## src/rtl/fm_path_ctrl_if.sv

```systemverilog
// fm_path_ctrl_if: mode-request handshake and coefficient ROM/FIR write bus
interface fm_path_ctrl_if #(
    parameter int TAPS   = 32,
    parameter int COEF_W = 16
);
    localparam int TW = $clog2(TAPS);
    logic              mode_req;
    logic [1:0]        mode_sel;
    logic              mode_ack;
    logic              busy;
    logic [1:0]        cur_mode;
    logic [TW+1:0]     coef_rd_addr;
    logic [COEF_W-1:0] coef_rd_data;
    logic              coef_wr_en;
    logic [TW-1:0]     coef_wr_addr;
    logic [COEF_W-1:0] coef_wr_data;
    modport master (
        output mode_req, mode_sel, coef_rd_data,
        input  mode_ack, busy, cur_mode, coef_rd_addr, coef_wr_en, coef_wr_addr, coef_wr_data
    );
    modport slave (
        input  mode_req, mode_sel, coef_rd_data,
        output mode_ack, busy, cur_mode, coef_rd_addr, coef_wr_en, coef_wr_addr, coef_wr_data
    );
endinterface

```

## src/rtl/fm_path_ctrl.sv

```systemverilog
// fm_path_ctrl: FM datapath mode sequencer (mute, FIR coefficient reload, flush) with ADC over-range monitor
module fm_path_ctrl #(
    parameter int TAPS      = 32,
    parameter int COEF_W    = 16,
    parameter int MUTE_CYC  = 16,
    parameter int OTR_LIMIT = 8
) (
    input  logic          clk_30m,
    input  logic          rst_n,
    fm_path_ctrl_if.slave ctrl_if,
    output logic [1:0]    da_sel_o,
    output logic          da_mute_o,
    input  logic          ad_otr_i,
    input  logic          otr_clr_i,
    output logic          otr_flag_o
);
    localparam int TW = $clog2(TAPS);
    localparam int CW = $clog2(TAPS + MUTE_CYC + 2);
    localparam int OW = $clog2(OTR_LIMIT + 1);

    typedef enum logic [1:0] {IDLE, MUTE, LOAD, FLUSH} state_e;

    state_e            state_q;
    logic [1:0]        new_mode_q, cur_mode_q, da_sel_q;
    logic              ack_q, busy_q, mute_q, wr_en_q;
    logic [CW-1:0]     cnt_q;
    logic [TW+1:0]     rd_addr_q;
    logic [TW-1:0]     wr_addr_q;
    logic [COEF_W-1:0] wr_data_q;
    logic [OW-1:0]     otr_cnt_q, otr_cnt_d;
    logic              otr_flag_q, otr_flag_d;

    // Mode sequencer: a write lags its ROM address by one cycle, so LOAD spans TAPS+1 cycles
    always_ff @(posedge clk_30m or negedge rst_n) begin
        if (!rst_n) begin
            state_q    <= IDLE;
            new_mode_q <= '0;
            cur_mode_q <= '0;
            da_sel_q   <= '0;
            ack_q      <= 1'b0;
            busy_q     <= 1'b0;
            mute_q     <= 1'b0;
            wr_en_q    <= 1'b0;
            cnt_q      <= '0;
            rd_addr_q  <= '0;
            wr_addr_q  <= '0;
            wr_data_q  <= '0;
        end else begin
            ack_q   <= 1'b0;
            wr_en_q <= 1'b0;
            case (state_q)
                IDLE: if (ctrl_if.mode_req) begin
                    ack_q <= 1'b1;
                    if (ctrl_if.mode_sel != cur_mode_q) begin
                        new_mode_q <= ctrl_if.mode_sel;
                        busy_q     <= 1'b1;
                        mute_q     <= 1'b1;
                        cnt_q      <= '0;
                        state_q    <= MUTE;
                    end
                end
                MUTE: if (cnt_q == CW'(MUTE_CYC - 1)) begin
                    cnt_q    <= '0;
                    da_sel_q <= new_mode_q;
                    if (new_mode_q[1]) begin
                        rd_addr_q <= {new_mode_q, {TW{1'b0}}};
                        state_q   <= LOAD;
                    end else begin
                        cur_mode_q <= new_mode_q;
                        busy_q     <= 1'b0;
                        mute_q     <= 1'b0;
                        state_q    <= IDLE;
                    end
                end else begin
                    cnt_q <= cnt_q + 1'b1;
                end
                LOAD: begin
                    if (cnt_q < CW'(TAPS)) begin
                        wr_en_q   <= 1'b1;
                        wr_addr_q <= TW'(cnt_q);
                        wr_data_q <= ctrl_if.coef_rd_data;
                    end
                    if (cnt_q < CW'(TAPS - 1))
                        rd_addr_q <= {new_mode_q, TW'(cnt_q + 1'b1)};
                    if (cnt_q == CW'(TAPS)) begin
                        cnt_q   <= '0;
                        state_q <= FLUSH;
                    end else begin
                        cnt_q <= cnt_q + 1'b1;
                    end
                end
                FLUSH: if (cnt_q == CW'(TAPS - 1)) begin
                    cur_mode_q <= new_mode_q;
                    busy_q     <= 1'b0;
                    mute_q     <= 1'b0;
                    state_q    <= IDLE;
                end else begin
                    cnt_q <= cnt_q + 1'b1;
                end
                default: state_q <= IDLE;
            endcase
        end
    end

    // Over-range run length saturates; the flag sets on the sample that reaches the limit and set beats clear
    always_comb begin
        otr_cnt_d  = !ad_otr_i ? '0 : (otr_cnt_q == OW'(OTR_LIMIT)) ? otr_cnt_q : otr_cnt_q + 1'b1;
        otr_flag_d = (ad_otr_i && otr_cnt_q >= OW'(OTR_LIMIT - 1)) || (otr_flag_q && !otr_clr_i);
    end

    // Over-range state registers, independent of the mode sequencer
    always_ff @(posedge clk_30m or negedge rst_n) begin
        if (!rst_n) begin
            otr_cnt_q  <= '0;
            otr_flag_q <= 1'b0;
        end else begin
            otr_cnt_q  <= otr_cnt_d;
            otr_flag_q <= otr_flag_d;
        end
    end

    assign ctrl_if.mode_ack     = ack_q;
    assign ctrl_if.busy         = busy_q;
    assign ctrl_if.cur_mode     = cur_mode_q;
    assign ctrl_if.coef_rd_addr = rd_addr_q;
    assign ctrl_if.coef_wr_en   = wr_en_q;
    assign ctrl_if.coef_wr_addr = wr_addr_q;
    assign ctrl_if.coef_wr_data = wr_data_q;
    assign da_sel_o             = da_sel_q;
    assign da_mute_o            = mute_q;
    assign otr_flag_o           = otr_flag_q;
endmodule
```

## src/flat_wrapper.sv

```systemverilog
// flat-port wrapper written by rule: the top's interface ports become plain ports
module fm_path_ctrl_flat 
#(
    parameter int TAPS      = 32,
    parameter int COEF_W    = 16,
    parameter int MUTE_CYC  = 16,
    parameter int OTR_LIMIT = 8
)
  (clk_30m, rst_n, da_sel_o, da_mute_o, ad_otr_i, otr_clr_i, otr_flag_o, ctrl_if_mode_req, ctrl_if_mode_sel, ctrl_if_coef_rd_data, ctrl_if_mode_ack, ctrl_if_busy, ctrl_if_cur_mode, ctrl_if_coef_rd_addr, ctrl_if_coef_wr_en, ctrl_if_coef_wr_addr, ctrl_if_coef_wr_data);
  fm_path_ctrl_if #(.TAPS(TAPS), .COEF_W(COEF_W)) ctrl_if_i ();
  input  logic clk_30m;
  input  logic rst_n;
  output logic [1:0] da_sel_o;
  output logic da_mute_o;
  input  logic ad_otr_i;
  input  logic otr_clr_i;
  output logic otr_flag_o;
  input wire logic [$bits(ctrl_if_i.mode_req)-1:0] ctrl_if_mode_req;
  input wire logic [$bits(ctrl_if_i.mode_sel)-1:0] ctrl_if_mode_sel;
  input wire logic [$bits(ctrl_if_i.coef_rd_data)-1:0] ctrl_if_coef_rd_data;
  output wire logic [$bits(ctrl_if_i.mode_ack)-1:0] ctrl_if_mode_ack;
  output wire logic [$bits(ctrl_if_i.busy)-1:0] ctrl_if_busy;
  output wire logic [$bits(ctrl_if_i.cur_mode)-1:0] ctrl_if_cur_mode;
  output wire logic [$bits(ctrl_if_i.coef_rd_addr)-1:0] ctrl_if_coef_rd_addr;
  output wire logic [$bits(ctrl_if_i.coef_wr_en)-1:0] ctrl_if_coef_wr_en;
  output wire logic [$bits(ctrl_if_i.coef_wr_addr)-1:0] ctrl_if_coef_wr_addr;
  output wire logic [$bits(ctrl_if_i.coef_wr_data)-1:0] ctrl_if_coef_wr_data;
  assign ctrl_if_i.mode_req = ctrl_if_mode_req;
  assign ctrl_if_i.mode_sel = ctrl_if_mode_sel;
  assign ctrl_if_i.coef_rd_data = ctrl_if_coef_rd_data;
  assign ctrl_if_mode_ack = ctrl_if_i.mode_ack;
  assign ctrl_if_busy = ctrl_if_i.busy;
  assign ctrl_if_cur_mode = ctrl_if_i.cur_mode;
  assign ctrl_if_coef_rd_addr = ctrl_if_i.coef_rd_addr;
  assign ctrl_if_coef_wr_en = ctrl_if_i.coef_wr_en;
  assign ctrl_if_coef_wr_addr = ctrl_if_i.coef_wr_addr;
  assign ctrl_if_coef_wr_data = ctrl_if_i.coef_wr_data;
  fm_path_ctrl #(.TAPS(TAPS), .COEF_W(COEF_W), .MUTE_CYC(MUTE_CYC), .OTR_LIMIT(OTR_LIMIT)) u_core (.clk_30m(clk_30m), .rst_n(rst_n), .ctrl_if(ctrl_if_i), .da_sel_o(da_sel_o), .da_mute_o(da_mute_o), .ad_otr_i(ad_otr_i), .otr_clr_i(otr_clr_i), .otr_flag_o(otr_flag_o));
endmodule
```

## config.mk

```make
export PLATFORM = asap7
export DESIGN_NAME = fm_path_ctrl_flat
export DESIGN_NICKNAME = d
export VERILOG_FILES = /design/src/rtl/fm_path_ctrl_if.sv /design/src/rtl/fm_path_ctrl.sv /design/src/flat_wrapper.sv
export SDC_FILE = /design/constraint.sdc
export NUM_CORES = 1
export LEC_CHECK = 0
export BUFFER_PORTS_ARGS = -buffer_cell BUFx2_ASAP7_75t_R
export CORE_ASPECT_RATIO = 1.25
export CORE_MARGIN = 1.2
export CORE_UTILIZATION = 30
export CORNER = WC
export DETAILED_ROUTE_END_ITERATION = 6
export SLEW_MARGIN = 20
export SYNTH_ARGS = -nofsm -noshare
export SYNTH_HDL_FRONTEND = slang
export SYNTH_SLANG_ARGS = --single-unit
```

## constraint.sdc

```tcl
# times in ps, capacitances in fF
create_clock -name clk_30m -period 560 [get_ports clk_30m]
set_input_delay 56 -clock clk_30m [delete_from_list [all_inputs] [get_ports clk_30m]]
set_output_delay 56 -clock clk_30m [all_outputs]
set_load 5 [all_outputs]
```

==> impl_metrics.tcl, run 1 <==
set metrics [dict create \
    outcome "finished, final reports clean" \
    m4_usage 0.01791 \
    tns_ps 0 \
    clock_path_buffers 2 \
    critPathMaxFanout 8 \
    drt_iter0_markers 42 \
    crit_chain "OR4x1 -> OR5x1 -> OA22x2 -> AO32x1 -> INVx2" \
    fin_crit_sh 0.8802 \
    yosys.area.top_type_share 0.5356 \
    cts_tree "built" \
    fmax_mhz 2029 \
    avgSynthCellArea_um2 0.1427 \
    setup_viol 0 \
    finalInstanceArea_um2 45.20 \
    vias_per_cell 5.390 \
    p_leak_nw 416.2 \
    cp-end-kind "flop" \
    fin_nets 385 \
    layout_commonest_cell "BUFx2" \
    n_fill_cell 620 \
    ir_drop_mv 2.259 \
    htreeDepth 2 \
    cpMaxStageDelayCell "DFFASRHQNx1" \
    rows 44 \
    cp_top_family "simple AND/OR/NAND/NOR gates" \
    hold_viol_final 0 \
    grt_use_m2 0.1002 \
    worstMarginPinSlew_ps 102.8 \
    critPathKind "reg -> reg" \
    report.final.slew_viol_count 0 \
    core_area_um2 114.8 \
    arrival_ps 550 \
    insertion_delay_ps 83 \
    ys.flop_type "DFFASRHQNx1" \
    grt_max_degree 37 \
    die_w_um 12.11 \
    wl_um 666 \
    grtUsageTotal 0.04669 \
    antenna_cells 0 \
    synth_top_area_cell "DFFASRHQNx1" \
    maxSlewHeadroom 0.6789 \
    drive_gt1_frac 0.3581 \
    cp_slowest_stage_delay_ps 125 \
    syn_to_final_growth_pct 27.73 \
    powerDensity_nw_per_um2 8654 \
    drtAntennaViolNets 0 \
    num_io_pins 60 \
    synth_area_leaders "DFFASRHQNx1 (54%), INVx1 (6.1%), AO21x1 (5.9%)" \
    netlist_area_um2 35.39 \
    dr.pass1.iters 3 \
    grt-busiest-layer "M2" \
    rsz0062_at_grt "no" \
    start_util 0.3082 \
    postCtsSetupBuffers 0 \
    overflow 0 \
    hpwl_um 520.7 \
    cts_buffers 5 \
    drc 0 \
    die_h_um 14.54 \
    async_flop_share 1.000 \
    path_clk_slew_ps 41 \
    synth_cells 248 \
    min_path_cells 3 \
    layout_common_cells "BUFx2 (73), DFFASRHQNx1 (50), TIEHIx1 (50)" \
    portBuffers 59 \
    cts-root-buf "BUFx4" \
    reg2reg_depth 5 \
    power_uw 391.1 \
    cts_resized 0 \
    hp-class "in -> reg" \
    die_area_um2 176.1 \
    period_minus_slack_ps 492.9 \
    yosys_warnings 1 \
    wire_per_inst_um 1.477 \
    route.vias.total 2431 \
    regArea_um2 18.95 \
    drv_cap 0 \
    multi_input_area_um2 12.66 \
    cp_data_required_time_ps 617 \
    dpl_cell_area_um2 43.68 \
    place.gp.congestion 0.5293 \
    path_buf_inv 1 \
    yosysSeqAreaShare 0.5356 \
    grt_pass1_wl_um 1080 \
    clock-sinks 50 \
    finClkSkew_ps 5.209 \
    startpoint_type "flop" \
    synth_cell_types 30 \
    critical_path_depth 5 \
    use_m3 0.09504 \
    ys_ff_latch 50 \
    grt_pass1_vias 2312 \
]
==> metal layers <==
| metal | up-vias | routed length (um) |
|---|---|---|
| M1 | 958 | - |
| M5 | 0 | 18 |
| M2 | 1321 | 274 |
| M6 | 0 | 0 |
| M3 | 123 | 327 |
| M4 | 29 | 45 |
| M7 | - | 0 |
==> final timing paths <==
| check | slack [ps] | start | end |
|---|---|---|---|
| min in group asynchronous | 16 | rst_n | u_core.ctrl_if.coef_wr_data[14]$_DFFE_PN0P_ |
| min reg2reg | 84 | u_core.ctrl_if.coef_wr_addr[0]$_DFFE_PN0P_ | u_core.ctrl_if.coef_wr_addr[0]$_DFFE_PN0P_ |
| min | 4 | otr_clr_i | u_core.otr_flag_o$_DFF_PN0_ |
| max | 67 | u_core.cnt_q[2]$_DFFE_PN0P_ | u_core.ctrl_if.coef_rd_addr[6]$_DFFE_PN0P_ |
| max in group asynchronous | 458 | rst_n | u_core.ctrl_if.coef_rd_addr[2]$_DFFE_PN0P_ |
| max reg2reg | 67 | u_core.cnt_q[2]$_DFFE_PN0P_ | u_core.ctrl_if.coef_rd_addr[6]$_DFFE_PN0P_ |
==> worst reg2reg max path, delay by kind of cell (launching register included) <==
family / cells / stage delay (ps)
AO/OA/AOI/OAI: 2 / 123
buffers and inverters: 1 / 12
flip-flops: 1 / 125
AND/OR/NAND/NOR: 2 / 207
==> Yosys cell counts (2+ instances only) <==
master	count
BUFx3	6
AO22x1	2
OR5x1	3
NAND2x1	22
AOI21x1	3
OR4x1	2
AND4x1	3
INVx2	2
DFFASRHQNx1	50
BUFx2	11
INVx1	49
OA21x2	14
XNOR2x2	2
OAI21x1	5
NOR2x1	3
AND3x1	5
AO32x1	5
OA211x2	3
AO21x1	24
AND2x2	19
OR2x2	4
OR3x1	3
==> cells by family after synthesis <==
family | synth area share
other | 0.001236
XOR/XNOR | 0.01360
AND/OR/NAND/NOR | 0.1718
flip-flops | 0.5356
AO/OA/AOI/OAI | 0.1722
buffers and inverters | 0.1055
==> state kept, by name (all words and copies together) (netlist names), 2 cells and up <==
| signal | flops |
|---|---|
| u_core.ctrl_if.coef_wr_data | 16 |
| u_core.ctrl_if.coef_rd_addr | 7 |
| u_core.cnt_q | 6 |
| u_core.ctrl_if.coef_wr_addr | 5 |
| u_core.otr_cnt_q | 4 |
| u_core.ctrl_if.cur_mode | 2 |
| u_core.da_sel_o | 2 |
| u_core.new_mode_q | 2 |
| u_core.state_q | 2 |
==> stage by stage <==
step / util / setup slack, ps / hold slack (ps) / cells
final: 0.3936 / 67.10 / 4.390 / 451
after CTS: 0.3881 / 68.31 / 2.223 / 446
after global routing: 0.3936 / 55.58 / 0.1890 / 451
after floorplan: - / 116.9 / 27.75 / 297
after detailed placement: 0.3804 / 75.17 / 86.41 / 436
after global placement: 0.3804 / 81.05 / 84.16 / 436
==> power by group <==
part           internal, mW  total (mW)  switching (mW)  leakage (nW)
clock                0.0154      0.0411          0.0258          11.7
combinational        0.0842       0.209           0.124           291
sequential            0.124       0.141          0.0172           114
==> area by class of cell <==
type | count | area share
multi-input combinational | 128 | 0.2800
clock buffer | 6 | 0.01290
inverter | 51 | 0.05000
tie | 50 | 0.04839
sequential | 50 | 0.4194
timing repair buffer | 76 | 0.1290
tap | 88 | 0.05677
clock inverter | 2 | 0.003548
==> repair_timing <==
item,4_1_cts,5_1_grt
hold buffers,2,3
endpoints found under the hold margin,3,6
endpoints found under the setup margin,0,0
Power figures use the tool's default switching activity.
==> inputs of run 2 (changes only) <==
==> constraint.sdc (replaced) <==
# times in ps, capacitances in fF
create_clock -name clk_30m -period 560 [get_ports clk_30m]
set_input_delay 112 -clock clk_30m [delete_from_list [all_inputs] [get_ports clk_30m]]
set_output_delay 112 -clock clk_30m [all_outputs]
set_load 5 [all_outputs]
==> impl_metrics.tcl, run 2 (synthesis gave the netlist of run 1 again) <==
set metrics [dict create \
    num_io_pins 60 \
    core_area_um2 114.8 \
    tns_ps 0 \
    htreeDepth 2 \
    cts_tree "built" \
    antenna_cells 0 \
    postCtsSetupBuffers 0 \
    place.gp.congestion 0.5276 \
    grt_pass1_wl_um 1084 \
    drive_gt1_frac 0.3455 \
    rrSetupSlack_ps 68 \
    portBuffers 59 \
    multi_input_area_um2 12.66 \
    syn_to_final_growth_pct 26.00 \
    wire_per_inst_um 1.514 \
    vias_per_cell 5.387 \
    finalInstanceArea_um2 44.59 \
    grt_max_degree 31 \
    fin_crit_sh 0.8794 \
    hold_ws_ps 52.99 \
    startpoint_type "flop" \
    ir_drop_mv 2.610 \
    largest_reg_flops 16 \
    grtUsageTotal 0.04715 \
    wl_um 672 \
    rows 44 \
    report.final.slew_viol_count 0 \
    cts-root-buf "BUFx4" \
    period_minus_slack_ps 492.5 \
    powerDensity_nw_per_um2 8886 \
    arrival_ps 550 \
    rsz0062_at_grt "no" \
    dr.pass1.iters 2 \
    clock_path_buffers 2 \
    maxSlewHeadroom 0.3790 \
    drtAntennaViolNets 0 \
    clock-sinks 50 \
    n_fill_cell 578 \
    critPathKind "reg -> reg" \
    cp-end-kind "flop" \
    drc 0 \
    hold_viol_final 0 \
    fin_nets 378 \
    drv_cap 0 \
    setup_viol 0 \
    layout_commonest_cell "BUFx2" \
    regArea_um2 18.95 \
    die_w_um 12.11 \
    cts_buffers 5 \
    grt_pass1_vias 2269 \
    route.vias.total 2392 \
    path_clk_slew_ps 41 \
    worstMarginPinSlew_ps 198.7 \
    p_leak_nw 407.0 \
    hp-class "in -> reg" \
    insertion_delay_ps 85 \
    overflow 0 \
    fmax_mhz 2031 \
    layout_common_cells "BUFx2 (67), DFFASRHQNx1 (50), TIEHIx1 (50)" \
    die_h_um 14.54 \
    start_util 0.3082 \
    hpwl_um 526.3 \
    cts_resized 0 \
    outcome "finished, final reports clean" \
    ctsHoldBuffers 0 \
    die_area_um2 176.1 \
    finClkSkew_ps 6.017 \
    cp_data_required_time_ps 618 \
    drt_iter0_markers 58 \
    critPathMaxFanout 8 \
    dpl_cell_area_um2 43.68 \
]
==> run 2: where the power goes <==
part           switching [mW]  internal, mW  leakage (nW)
Combinational           0.124        0.0833           278
Sequential             0.0176         0.124           114
Clock                  0.0268        0.0202          15.7
==> run 2: path summary, 6_finish.rpt <==
path	from	endpoint	cells after the start
setup / recovery	u_core.cnt_q[2]$_DFFE_PN0P_	u_core.ctrl_if.coef_rd_addr[6]$_DFFE_PN0P_	5
hold / removal	ad_otr_i	u_core.otr_cnt_q[3]$_DFFE_PN0P_	2
setup reg to reg	u_core.cnt_q[2]$_DFFE_PN0P_	u_core.ctrl_if.coef_rd_addr[6]$_DFFE_PN0P_	5
hold reg to reg	u_core.ctrl_if.busy$_DFFE_PN0P_	u_core.ctrl_if.busy$_DFFE_PN0P_	1
max in group asynchronous	rst_n	u_core.cnt_q[4]$_DFFE_PN0P_	2
min in group asynchronous	rst_n	u_core.otr_cnt_q[3]$_DFFE_PN0P_	1
==> run 2: final cells by class <==
type                       instances  share of cell area
sequential                        50              0.4251
multi-input combinational        128              0.2838
timing repair buffer              69              0.1135
tap                               88             0.05755
inverter                          51             0.05069
tie                               50             0.04905
clock buffer                       6             0.01602
clock inverter                     2            0.004251
==> run 2: routing by layer <==
layer / global-route usage / wire, um
M2: 0.1066 / 268
M3: 0.09161 / 324
M4: 0.01634 / 53
M5: 0.01598 / 26
M6: 0 / 0
M7: 0 / 0
==> run 2: critical path: stages, from the launching register on <==
cell and delay, ps:
DFFASRHQNx1 126, OR4x1 99, OR5x1 106, OA22x2 66, AO32x1 56, INVx2 12
==> run 2: metrics by stage <==
step,utilization,power [mW],setup WS [ps],std cells
finish,0.3883,0.3962,67.54,444
global route,0.3883,0.4125,57.95,444
CTS,0.3883,0.4001,66.81,444
detailed placement,0.3804,0.3531,72.91,436
global placement,0.3804,0.3525,82.00,436
floorplan,-,0.3127,116.9,297
==> inputs of run 3 (changes only) <==
--- a/config.mk
+++ b/config.mk
@@ -8,7 +8,7 @@
 export BUFFER_PORTS_ARGS = -buffer_cell BUFx2_ASAP7_75t_R
 export CORE_ASPECT_RATIO = 1.25
 export CORE_MARGIN = 1.2
-export CORE_UTILIZATION = 30
+export CORE_UTILIZATION = 40
 export CORNER = WC
 export DETAILED_ROUTE_END_ITERATION = 6
 export SLEW_MARGIN = 20
==> constraint.sdc (replaced) <==
# times in ps, capacitances in fF
create_clock -name clk_30m -period 555 [get_ports clk_30m]
set_input_delay 111 -clock clk_30m [delete_from_list [all_inputs] [get_ports clk_30m]]
set_output_delay 111 -clock clk_30m [all_outputs]
set_load 5 [all_outputs]
==> impl_metrics.tcl, run 3 (synthesis gave the netlist of run 1 again) <==
set metrics [dict create \
    ctsHoldBuffers 0 \
    setup_viol 0 \
    setup_ws_ps 88.79 \
    portBuffers 59 \
    ir_drop_mv 1.941 \
    n_fill_cell 503 \
    r2r-end "u_core.ctrl_if.coef_rd_addr[6]$_DFFE_PN0P_" \
    crit_chain "OR4x1 -> OR5x1 -> OA22x2 -> AO32x1 -> INVx2" \
    rr_startpoint "u_core.cnt_q[2]$_DFFE_PN0P_" \
    wl_um 657 \
    fmax_mhz 2145 \
    drive_gt1_frac 0.3418 \
    p_leak_nw 396.5 \
    clock-sinks 50 \
    dr.pass1.iters 3 \
    startpoint "u_core.cnt_q[2]$_DFFE_PN0P_" \
    start_util 0.4121 \
    route.vias.total 2398 \
    wire_per_inst_um 1.528 \
    startpoint_type "flop" \
    largest_reg_flops 16 \
    cp_slowest_stage_delay_ps 134 \
    finalInstanceArea_um2 43.77 \
    syn_to_final_growth_pct 23.69 \
    die_h_um 12.92 \
    path_clk_slew_ps 70 \
    drt_iter0_markers 106 \
    layout_common_cells "BUFx2 (72), DFFASRHQNx1 (50), TIEHIx1 (50)" \
    rows 38 \
    fin_nets 376 \
    grt_pass1_vias 2284 \
    grtUsageTotal 0.06039 \
    cts_resized 0 \
    antenna_cells 0 \
    cts-root-buf "BUFx2" \
    critPathMaxFanout 8 \
    finClkSkew_ps 9.459 \
    htreeDepth 2 \
    multi_input_area_um2 12.66 \
    outcome "finished, final reports clean" \
    cpMaxStageDelayCell "DFFASRHQNx1" \
    endpoint "u_core.ctrl_if.coef_rd_addr[6]$_DFFE_PN0P_" \
    arrival_ps 528 \
    die_area_um2 139.6 \
    tns_ps 0 \
    dpl_cell_area_um2 43.17 \
    reg2reg_depth 5 \
    worstMarginPinSlew_ps 213.5 \
    die_w_um 10.81 \
    num_io_pins 60 \
    hp-class "in -> reg" \
    place.gp.congestion 0.4920 \
    cts_tree "built" \
    report.final.slew_viol_count 0 \
    critPathKind "reg -> reg" \
    cp-end-kind "flop" \
    layout_commonest_cell "BUFx2" \
    core_area_um2 85.88 \
    hpwl_um 513 \
    regArea_um2 18.95 \
    rrSetupSlack_ps 89 \
    hold_viol_final 0 \
    fin_crit_sh 0.8400 \
    overflow 0 \
    cp_data_required_time_ps 617 \
    grt_max_degree 33 \
    drv_cap 0 \
    drc 0 \
    rsz0062_at_grt "no" \
    cts_buffers 5 \
    postCtsSetupBuffers 0 \
    grt_pass1_wl_um 1073 \
    insertion_delay_ps 87 \
    maxSlewHeadroom 0.3329 \
    vias_per_cell 5.577 \
    dp_slack_ps 101.7 \
    drtAntennaViolNets 0 \
    period_minus_slack_ps 466.2 \
    powerDensity_nw_per_um2 8837 \
    clock_path_buffers 2 \
]
run 3: metrics by stage:
stage / hold WS, ps / utilization / instances / total power, mW
finish: 41.26 / 0.5097 / 430 / 0.3868
global route: 30.70 / 0.5097 / 430 / 0.4040
CTS: 36.79 / 0.5097 / 430 / 0.3900
detailed placement: 86.89 / 0.5027 / 422 / 0.3544
global placement: 84.91 / 0.5027 / 422 / 0.3532
floorplan: 80.70 / - / 297 / 0.3155
run 3: final cells by class:
type                       count  area share
clock buffer                   6    0.009993
tie                           50     0.04997
multi-input combinational    128      0.2891
inverter                      51     0.05163
clock inverter                 2    0.003664
sequential                    50      0.4330
timing repair buffer          67      0.1119
tap                           76     0.05063
run 3: how the worst min path moves through the flow:
stage	from	endpoint	slack, ps	cells after the start
2_1_floorplan	u_core.ctrl_if.coef_wr_addr[0]$_DFFE_PN0P_	u_core.ctrl_if.coef_wr_addr[0]$_DFFE_PN0P_	81	1
3_3_place_gp	u_core.ctrl_if.coef_wr_addr[0]$_DFFE_PN0P_	u_core.ctrl_if.coef_wr_addr[0]$_DFFE_PN0P_	85	1
3_5_place_dp	u_core.ctrl_if.busy$_DFFE_PN0P_	u_core.ctrl_if.busy$_DFFE_PN0P_	87	1
4_1_cts	ad_otr_i	u_core.otr_cnt_q[3]$_DFFE_PN0P_	37	2
5_1_grt	ad_otr_i	u_core.otr_cnt_q[3]$_DFFE_PN0P_	31	2
6_report	ad_otr_i	u_core.otr_cnt_q[3]$_DFFE_PN0P_	41	2
run 3: critical path: cells and delay by family (launching register included):
kind / cells / cell delay [ps]
buffers and inverters: 1 / 12
AO/OA/AOI/OAI: 2 / 121
AND/OR/NAND/NOR: 2 / 173
flip-flops: 1 / 134
run 3: power by group:
part           internal (mW)  switching, mW
Combinational         0.0829          0.121
Clock                 0.0101         0.0265
Sequential             0.125         0.0214
Total                  0.218          0.169
run 3: metal layers:
layer  global-route usage  wire length [um]  vias up
M7                      0                 0        -
M6                      0                 0        0
M5                0.01905                26        0
M4                0.02314                64       34
M3                 0.1239               319      110
M2                 0.1293               246     1314
M1                      -                 -      940
